[src/rtl/fifo_if.sv]
// FIFO handshake bundle: write request/data, read request/data, status flags.
// master = producer/consumer side, slave = FIFO side.
interface fifo_if #(
  parameter int DATA_WIDTH = 16
) ();
  logic                  wr_en;
  logic [DATA_WIDTH-1:0] data_in;
  logic                  rd_en;
  logic [DATA_WIDTH-1:0] data_out;
  logic                  empty;
  logic                  full;

  modport master (
    output wr_en, data_in, rd_en,
    input  data_out, empty, full
  );

  modport slave (
    input  wr_en, data_in, rd_en,
    output data_out, empty, full
  );
endinterface

[src/rtl/fifo.sv]
// Single-clock circular FIFO, registered read data, empty/full flags.
// Ports: i_clk, i_rst_n (async active-low), bus (fifo_if.slave).
module fifo #(
  parameter int DATA_WIDTH = 16,
  parameter int ADDR_WIDTH = 4
) (
  input  logic   i_clk,
  input  logic   i_rst_n,
  fifo_if.slave  bus
);
  localparam int DEPTH = 1 << ADDR_WIDTH;
  localparam logic [ADDR_WIDTH:0] FULL_CNT = DEPTH[ADDR_WIDTH:0];

  logic [DATA_WIDTH-1:0] r_mem [DEPTH];
  logic [ADDR_WIDTH-1:0] r_wr_ptr;
  logic [ADDR_WIDTH-1:0] r_rd_ptr;
  logic [ADDR_WIDTH:0]   r_count;
  logic [DATA_WIDTH-1:0] r_data_out;

  logic w_empty;
  logic w_full;
  logic w_wr_acc;
  logic w_rd_acc;

  assign w_empty  = (r_count == '0);
  assign w_full   = (r_count == FULL_CNT);
  // Acceptance uses pre-edge flags: no fall-through when empty,
  // read still frees a slot when full.
  assign w_wr_acc = bus.wr_en && !w_full;
  assign w_rd_acc = bus.rd_en && !w_empty;

  assign bus.empty    = w_empty;
  assign bus.full     = w_full;
  assign bus.data_out = r_data_out;

  always_ff @(posedge i_clk) begin
    if (w_wr_acc)
      r_mem[r_wr_ptr] <= bus.data_in;
  end

  always_ff @(posedge i_clk or negedge i_rst_n) begin
    if (!i_rst_n) begin
      r_wr_ptr   <= '0;
      r_rd_ptr   <= '0;
      r_count    <= '0;
      r_data_out <= '0;
    end else begin
      if (w_wr_acc)
        r_wr_ptr <= r_wr_ptr + 1'b1;
      if (w_rd_acc) begin
        r_data_out <= r_mem[r_rd_ptr];
        r_rd_ptr   <= r_rd_ptr + 1'b1;
      end
      unique case ({w_wr_acc, w_rd_acc})
        2'b10:   r_count <= r_count + 1'b1;
        2'b01:   r_count <= r_count - 1'b1;
        default: r_count <= r_count;
      endcase
    end
  end
endmodule

[src/flat_wrapper.sv]
// flat-port wrapper written by rule: the top's interface ports become plain ports
module fifo_flat 
#(
  parameter int DATA_WIDTH = 16,
  parameter int ADDR_WIDTH = 4
)
  (i_clk, i_rst_n, bus_wr_en, bus_data_in, bus_rd_en, bus_data_out, bus_empty, bus_full);
  fifo_if #(.DATA_WIDTH(DATA_WIDTH)) bus_i ();
  input  logic i_clk;
  input  logic i_rst_n;
  input wire logic [$bits(bus_i.wr_en)-1:0] bus_wr_en;
  input wire logic [$bits(bus_i.data_in)-1:0] bus_data_in;
  input wire logic [$bits(bus_i.rd_en)-1:0] bus_rd_en;
  output wire logic [$bits(bus_i.data_out)-1:0] bus_data_out;
  output wire logic [$bits(bus_i.empty)-1:0] bus_empty;
  output wire logic [$bits(bus_i.full)-1:0] bus_full;
  assign bus_i.wr_en = bus_wr_en;
  assign bus_i.data_in = bus_data_in;
  assign bus_i.rd_en = bus_rd_en;
  assign bus_data_out = bus_i.data_out;
  assign bus_empty = bus_i.empty;
  assign bus_full = bus_i.full;
  fifo #(.DATA_WIDTH(DATA_WIDTH), .ADDR_WIDTH(ADDR_WIDTH)) u_core (.i_clk(i_clk), .i_rst_n(i_rst_n), .bus(bus_i));
endmodule
[config.mk]
export PLATFORM = ihp-sg13g2
export DESIGN_NAME = fifo_flat
export DESIGN_NICKNAME = d
export VERILOG_FILES = /design/src/rtl/fifo_if.sv /design/src/rtl/fifo.sv /design/src/flat_wrapper.sv
export SDC_FILE = /design/constraint.sdc
export NUM_CORES = 1
export LEC_CHECK = 0
export ABC_AREA = 1
export BUFFER_PORTS_ARGS = -buffer_cell sg13g2_buf_2
export CORE_ASPECT_RATIO = 0.7
export CORE_UTILIZATION = 65
export DETAILED_ROUTE_END_ITERATION = 10
export PLACE_DENSITY = 0.92
export SYNTH_ARGS = -nofsm -noshare
export SYNTH_HDL_FRONTEND = slang
export SYNTH_SLANG_ARGS = --single-unit
[constraint.sdc]
create_clock -name i_clk -period 3.1 [get_ports i_clk]
set_clock_uncertainty 0.05 [all_clocks]
set_input_delay 0.31 -clock i_clk [delete_from_list [all_inputs] [get_ports i_clk]]
set_output_delay 0.31 -clock i_clk [all_outputs]
set_load 0.05 [all_outputs]
# After elaboration in Yosys (flattened, before gate mapping)
# Memory sizes are Yosys's and may differ from the RTL's. A register that Yosys moved wholly into a read port is not among the register bits.
# Index checks and enable logic that the tools add are counted.
# word_totals
regBits	13
ram_bits	256
inputBits	20
output_inout_bits	18
elab_cells	21
mem_count	1
# memory_table
name	words	word_bits	read_ports	rd_ports_with_merged_regs	wr	line	rtl
u_core.r_mem	16	16	1	1	1	fifo.sv:14	logic [DATA_WIDTH-1:0] r_mem [DEPTH];
# classes
add_sub_neg	4
eq_ne	3
muxes	3
reduce_logical	7
# ops
operator	n
$pmux W5 S2	1
$add A4 B1 Y4 const B	2
$add A5 B1 Y5 const B	1
$eq A5 B5 Y1 const B	1
$logic_not A5 Y1	1
$sub A5 B1 Y5 const B	1
$logic_not A1 Y1	3
$eq A2 B1 Y1 const B	1
$eq A2 B2 Y1 const B	1
$logic_and A1 B1 Y1	2
$mux W1	2
$reduce_bool A2 Y1	1

# Depth between registers and ports, before layout
# Gate-level depths: netlist (run 1).
# logic_depth
depth_word	5
mapped_depth	13
mapped_depth_nobuf	12

# Least setup slack after synthesis (run 1)
# No wires, ideal clock.
# synth_path
kind	flip-flop to flip-flop
start	reg u_core.r_count[0]
end	reg u_core.r_count[4]
setup_ps	118
arrival_ps	1243
required_ps	2932
setup_slack_ps	1690
stages_incl_launch_ff	13
period_less_slack_ps	1410
path_cell_list	dfrbpq_1 -> nor2_2 -> nand2_2 -> nor2b_2 -> nor2b_2 -> buf_8 -> nand2_2 -> xnor2_1 -> nor2b_2 -> nor2b_1 -> nor2_2 -> nand3_1 -> nand2_1
# synth_via
elab_chain_len	5
# synth_lines
item	line	rtl
start, declared	fifo.sv:17	logic [ADDR_WIDTH:0] r_count;
start signal, assigned	fifo.sv:55	2'b10: r_count <= r_count + 1'b1;
start signal, assigned	fifo.sv:56	2'b01: r_count <= r_count - 1'b1;
start signal, assigned	fifo.sv:57	default: r_count <= r_count;
$logic_not A5 Y1 *	fifo.sv:25	assign w_empty = (r_count == '0);
via bus_empty	flat_wrapper.sv:15	output wire logic [$bits(bus_i.empty)-1:0] bus_empty;
$logic_not A1 Y1 *	fifo.sv:30	assign w_rd_acc = bus.rd_en && !w_empty;
$logic_and A1 B1 Y1 *	fifo.sv:30	
$eq A2 B1 Y1 / $eq A2 B2 Y1 (equally long branches)	fifo.sv:54	unique case ({w_wr_acc, w_rd_acc})
$pmux W5 S2 / $reduce_bool A2 Y1 (equally long branches)	-	
# The timed path passes the listed nets; every way through them passes the cells marked *.
# A chain may end at the register's enable or synchronous reset.

==> out/results.txt, run 1 <==
Flops & latches, synth - 285
Max-fanout violation count - 0
Grt Metal3 use - 0.2203
Cell Area, Synth - 23730 µm²
Clock Tree Root - buf_8
DR DRC count - 0
Hold-fix buffers, CTS - 0
Hold Fails Final Rpt - 0
Synth area leaders - dfrbpq_1 (59%), o21ai_1 (11%), nand2_1 (9.7%)
First-pass DRT Iterations - 5
Tap Cells - 0
CTS Buf Count - 45
Clk sinks - 285
Latest clock arrival within the worst-skew pair - 0.30 ns
Clk pin slew, worst setup/hold paths - 0.03 ns
Mapped Cells - 1435
FP Rows - 41
Post-route insts no fill - 1831
Chip width - 263.4 µm
Setup_tns - 0 ns
Design area - 28310 µm²
GR Util Metal2 - 0.3210
Ant. Diodes - 0
GR Util Metal4 - 0.006474
Slew @ Worst Pin - 0.3375 ns
Area leader, netlist - dfrbpq_1
CTS resizes - 0
Synth top area share - 0.5884
Initial Utilization - 0.6716
Post-layout min period - 1.921 ns
Final Setup Violations - 0
Final period util - 0.6195
Port bufs - 37
Status - finished, final reports clean
Post-synthesis cell type count - 26
Die Ht - 194.9 µm
Routed WL per cell - 29.26 µm
Post-Route WL - 53.57 mm
Max Slew Vio Count - 0
Max Clk Rate - 520.7 MHz
Max Cap Viol - 0
Required time worst endpoint - 3.24 ns
Pre-CTS WS - 1.266 ns
Remaining antenna violation count - 0
CTS HTree Levels - 3
Max IR drop VDD - 0.01775 V
Gp weighted congestion - 0.5026
CTS tree - built
Crit path arrival time - 2.06 ns
Sequential area share after synthesis - 0.5884
Global-route usage over all layers - 0.1346
Largest net degree at the start of global routing - 9
First-pass GRT wire length - 81.83 mm
Crit end category - flip-flop
Initial antenna violation count - 0
Placement Cell Area - 26260 µm²
Grt total ovfl - 0
Vias per cell - 6.358
Top-level port count - 38
Final Net Count - 1848
Placed insts - 1781
RSZ-0062 raised after global routing - no
Core area - 35340 µm²
Die area - 51320 µm²
Dpl hpwl - 38.35 mm
Worst slew margin - 0.8654
Maximum buffer depth of the clock tree - 3
CP startpoint kind - flip-flop
DR iter-0 viols - 1088
WS Path Type - flip-flop to flip-flop
PwrDens - 527.7 nW/µm²
Share of layout cells above drive strength 1 - 0.05789
Leak - 650.4 nW
Synth warn - 1
Setup Fix Bufs, Post-CTS - 0
Worst Hold Class - input pin to flip-flop
Final WS setup - 1.179 ns
Max FO, Critical Path - 8
Global route hottest layer - Metal2
Number of global-route vias before repair - 11350
Layout area overhead - 19.28%
Syn avg cell area - 16.54 µm²
Vias - 11640
registers in the layout, summed over array words and instances, names as in the netlist:
name	flops
u_core.bus.data_out	16
u_core.r_wr_ptr	4
u_core.r_mem	256
u_core.r_rd_ptr	4
u_core.r_count	5
per-stage QoR:
stage               hold WS [ns]    util  power, mW
floorplan                 0.2157       -      10.33
global placement          0.2250  0.7431      11.30
detailed placement        0.2296  0.7431      11.55
CTS                       0.1724  0.8011      14.81
global route              0.1775  0.8011      15.53
finish                    0.1946  0.8011      14.94
final timing paths:
| check | startpoint | to | slack (ns) | depth (start not counted) |
|---|---|---|---|---|
| max | u_core.r_rd_ptr[0]$_DFFE_PN0P_ | u_core.bus.data_out[7]$_DFFE_PN0P_ | 1.18 | 11 |
| min | bus_data_in[5] | u_core.r_mem[3][5]$_DFFE_PP_ | 0.19 | 3 |
| max reg2reg | u_core.r_rd_ptr[0]$_DFFE_PN0P_ | u_core.bus.data_out[7]$_DFFE_PN0P_ | 1.18 | 11 |
| min reg2reg | u_core.r_mem[12][14]$_DFFE_PP_ | u_core.r_mem[12][14]$_DFFE_PP_ | 0.24 | 2 |
| max in group asynchronous | i_rst_n | u_core.bus.data_out[4]$_DFFE_PN0P_ | 2.08 | 3 |
| min in group asynchronous | i_rst_n | u_core.bus.data_out[11]$_DFFE_PN0P_ | 0.21 | 1 |
cells by family (layout without fill, tap and decap cells):
kind of cell           after synthesis  after routing  synth area share
AND/OR/NAND/NOR                    588            588            0.2011
AO/OA/AOI/OAI                      397            397            0.1588
flip-flops                         285            285            0.5884
buffers and inverters              157            298           0.04718
XOR/XNOR                             7              7          0.004282
other                                1            256         0.0003058
routing by layer:
metal | routed length, µm | vias up
Metal3 | 24020 | 604
Metal2 | 25510 | 5427
Metal5 | 202 | -
Metal1 | - | 5587
Metal4 | 3834 | 24
where the power goes:
part	total [mW]	switching (mW)	internal [mW]
combinational	3.74	2.41	1.33
clock	3.19	1.09	2.10
sequential	8.01	0.682	7.32
critical path, stage by stage (launching register included):
cell and delay, ns:
dfrbpq_1 0.27, buf_1 0.16, buf_1 0.24, buf_1 0.22
buf_1 0.19, buf_1 0.20, nand2b_1 0.09, nand3_1 0.06
nand3_1 0.08, nand3_1 0.06, a21oi_1 0.07, a21o_1 0.11
final cells by class:
cell class / instances / area (µm²)
Sequential cell: 285 / 13960
Multi-Input combinational cell: 992 / 8642
Fill cell: 1278 / 7029
Clock buffer: 50 / 2050
Tie cell: 256 / 1858
Timing Repair Buffer: 206 / 1564
Inverter: 42 / 230.4
placed cells by master (no fill, tap or decap), types with 10 or more instances in the layout:
cell type  instances
a21o_1            11
a21oi_1           51
a221oi_1          16
a22oi_1           19
buf_1            168
buf_16            40
buf_2             38
buf_8             10
dfrbpq_1         285
inv_1             41
nand2_1          316
nand2b_1          94
nand3_1          126
nor2_1            25
o21ai_1          299
tiehi            256
synth_stat cells (all sizes together):
| cell type | instances |
|---|---|
| and2 | 4 |
| xor2 | 1 |
| nand3 | 126 |
| o21ai | 299 |
| dfrbpq | 285 |
| a21o | 11 |
| nor2b | 7 |
| nand2b | 94 |
| xnor2 | 6 |
| a221oi | 16 |
| tiehi | 1 |
| nand2 | 321 |
| a21oi | 52 |
| inv | 42 |
| a22oi | 19 |
| nor2 | 29 |
| buf | 115 |
| nor3 | 7 |
Note: power is estimated with default switching activity, not from simulation.
==> run 2, diff against run 1 <==
- CORE_UTILIZATION: 65 -> 61
- PLACE_DENSITY: 0.92 -> 0.87
- clock period: 3.1 -> 1.8 ns (I/O delays scaled with it)
==> run 2 against run 1 <==
Against the previous run: routed wire length shrank 2.3%; maximum frequency grew 12%; clock power rose by 73%; combinational power grew 76%; hold slack got worse by 0.17 ns; first-iteration DRC count fell by 23%; total power is 73% higher; die area rose by 5.5%.
==> out/results.txt, run 2 (synthesized netlist as in run 1, its figures left out) <==
Core area - 38230 µm² (+8.2%)
Leak - 803.2 nW (+23%)
Required time worst endpoint - 1.90 ns (-1.34 ns)
Max reg flops - 256 (unchanged)
Final Setup Violations - 0 (unchanged)
Initial Utilization - 0.6207 (-0.05084)
Latest clock arrival within the worst-skew pair - 0.30 ns (about the same)
WS Path Type - flip-flop to flip-flop
Worst path depth - 7 (-4)
DR iter-0 viols - 842 (-23%)
FP Rows - 43 (+4.9%)
DR DRC count - 0 (unchanged)
Initial antenna violation count - 0 (unchanged)
CTS tree - built
Slew @ Worst Pin - 0.4039 ns (+0.06646 ns)
Top delay family on crit path - simple AND/OR/NAND/NOR gates
Max-fanout violation count - 0 (unchanged)
Most common cell after layout, fill and taps aside - nand2_1
Buf+Inv Stages, Crit Path - 1 (-4)
Max Slew Vio Count - 0 (unchanged)
Global-route usage over all layers - 0.1255 (-0.009034)
Top-level port count - 38 (unchanged)
Maximum buffer depth of the clock tree - 3 (unchanged)
Max Cap Viol - 0 (unchanged)
Post-layout min period - 1.717 ns (-0.2034 ns)
Die Ht - 200.0 µm (+2.6%)
CTS HTree Levels - 3 (unchanged)
Post-Route WL - 52.36 mm (-2.3%)
CP startpoint kind - flip-flop
Final period util - 0.9540 (+0.3345)
Hold-fix buffers, CTS - 0 (unchanged)
Layout area overhead - 20.84%
Most frequent cells in the layout - nand2_1 (315), o21ai_1 (299), dfrbpq_1 (285), tiehi (256), buf_1 (167)
Dpl hpwl - 37.93 mm (-1.1%)
Routed WL per cell - 28.16 µm (-3.7%)
CP Launch Point - u_core.r_count[0]$_DFFE_PN0P_
Worst reg-to-reg setup slack - 0.08 ns (-1.10 ns)
Layout Utilization - 0.7501 (-0.05096)
Worst slew margin - 0.8389 (-0.02651)
Number of global-route vias before repair - 11330 (-0.22%)
Gp weighted congestion - 0.4687 (-6.7%)
CTS Buf Count - 45 (unchanged)
RSZ-0062 raised after global routing - yes
Max Clk Rate - 582.3 MHz (+12%)
First-pass DRT Iterations - 5 (unchanged)
CP endpoint - u_core.r_mem[4][13]$_DFFE_PP_
CP peak stage delay - 0.40 ns (+0.13 ns)
Reg with most FFs - u_core.r_mem
Max IR drop VDD - 0.01496 V (-16%)
Vias per cell - 6.212 (-2.3%)
Clk sinks - 285 (unchanged)
Crit path arrival time - 1.82 ns (-0.24 ns)
Remaining antenna violation count - 0 (unchanged)
Tap Cells - 0 (unchanged)
Switching pwr - 7.138 mW (+71%)
PwrDens - 901.5 nW/µm² (+71%)
Crit-path cells - nor2_2 > nand3_1 > nand2_2 > nor3_2 > nand2_1 > buf_1 > o21ai_1
FF-to-FF End - u_core.r_mem[4][13]$_DFFE_PP_
Vias - 11550 (-0.81%)
Overall power - 25.85 mW (+73%)
Clk pwr share - 0.213 (about the same)
Die area - 54150 µm² (+5.5%)
Clock Tree Root - buf_8
Register-to-Register Path Depth - 7 (-4)
Sw Share - 0.2761 (-0.003907)
Storage cell area - 13960 µm² (unchanged)
Share of layout cells above drive strength 1 - 0.07316 (+0.01527)
Clk pin slew, worst setup/hold paths - 0.03 ns (about the same)
Ant. Diodes - 0 (unchanged)
Grt total ovfl - 0 (unchanged)
Comb pwr share - 0.255 (+0.005)
First-pass GRT wire length - 79.93 mm (-2.3%)
Port bufs - 37 (unchanged)
Fillcell total - 1556 (+22%)
Max FO, Critical Path - 8 (unchanged)
Multi-input logic area - 8646 µm² (about the same)
Min-Delay Path Depth - 3 (unchanged)
P_int - 18.71 mW (+74%)
Largest net degree at the start of global routing - 9 (unchanged)
Hold Fails Final Rpt - 0 (unchanged)
Chip width - 270.7 µm (+2.8%)
Worst Hold Class - input pin to flip-flop
Status - finished, final reports clean
Slowest CP cell - nand2_1
R2r startpoint - u_core.r_count[0]$_DFFE_PN0P_
Crit end category - flip-flop
Final Net Count - 1876 (+1.5%)
Sequential share of power - 0.532 (-0.004)
==> run 2: changes by cell type in the layout (fill, tap and decap cells not counted) <==
cell | before | now
buf_1 | 168 | 167
buf_16 | 40 | 41
buf_2 | 38 | 59
buf_4 | 0 | 3
buf_8 | 10 | 14
nand2_1 | 316 | 315
nand2_2 | 5 | 6
==> run 2: metrics by stage <==
step | setup TNS (ns) | instance area, µm² | hold slack, ns | cells | worst slack, ns
after floorplan | 0 | 25580 | 0.2157 | 1690 | 0.3895
after global placement | 0 | 26620 | 0.2250 | 1809 | 0.2278
after detailed placement | 0 | 26620 | 0.2287 | 1809 | 0.1596
after CTS | 0 | 28670 | 0.004369 | 1859 | 0.1332
after global routing | -0.01799 | 28680 | 0.004360 | 1859 | -0.01649
final | 0 | 28680 | 0.02345 | 1859 | 0.08280
==> run 2: tightest hold or removal path, cell delays in order <==
cell and delay, ns:
buf_2 0.06, inv_1 0.04, o21ai_1 0.06
==> run 2: worst min path at each step <==
stage	start	end	slack, ns
final	bus_data_in[15]	u_core.r_mem[1][15]$_DFFE_PP_	0.02
after global routing	bus_data_in[15]	u_core.r_mem[1][15]$_DFFE_PP_	0.004
after CTS	bus_data_in[15]	u_core.r_mem[1][15]$_DFFE_PP_	0.004
after detailed placement	u_core.r_mem[1][2]$_DFFE_PP_	u_core.r_mem[1][2]$_DFFE_PP_	0.23
after global placement	u_core.r_mem[12][6]$_DFFE_PP_	u_core.r_mem[12][6]$_DFFE_PP_	0.23
after floorplan	u_core.r_mem[0][10]$_DFFE_PP_	u_core.r_mem[0][10]$_DFFE_PP_	0.22
==> run 2: area by class of cell <==
| cell class | count | area share |
|---|---|---|
| Multi-Input combinational cell | 992 | 0.3015 |
| Clock buffer | 50 | 0.07150 |
| Sequential cell | 285 | 0.4869 |
| Inverter | 42 | 0.008035 |
| Timing Repair Buffer | 234 | 0.06732 |
| Tie cell | 256 | 0.06479 |
==> run 2: per-layer routing <==
metal / wire length, µm / GRT usage
Metal5: 22 / 0
Metal4: 2873 / 0.002590
Metal3: 24340 / 0.2117
Metal2: 25120 / 0.2967
==> run 2: timing repair <==
action / in CTS / in global routing
resized for setup: 0 / 1
setup endpoints to repair: 0 / 1
setup buffers: 0 / 0
==> run 2: power by group through the flow <==
| stage | registers (mW) | clock network, mW | logic (mW) |
|---|---|---|---|
| 6_report | 13.8 | 5.51 | 6.59 |
| 5_1_grt | 13.9 | 5.70 | 7.25 |
| 4_1_cts | 13.7 | 5.49 | 6.46 |
| 3_5_place_dp | 13.8 | 0 | 6.33 |
| 3_3_place_gp | 13.7 | 0 | 6.05 |
| 2_1_floorplan | 13.6 | 0 | 4.21 |
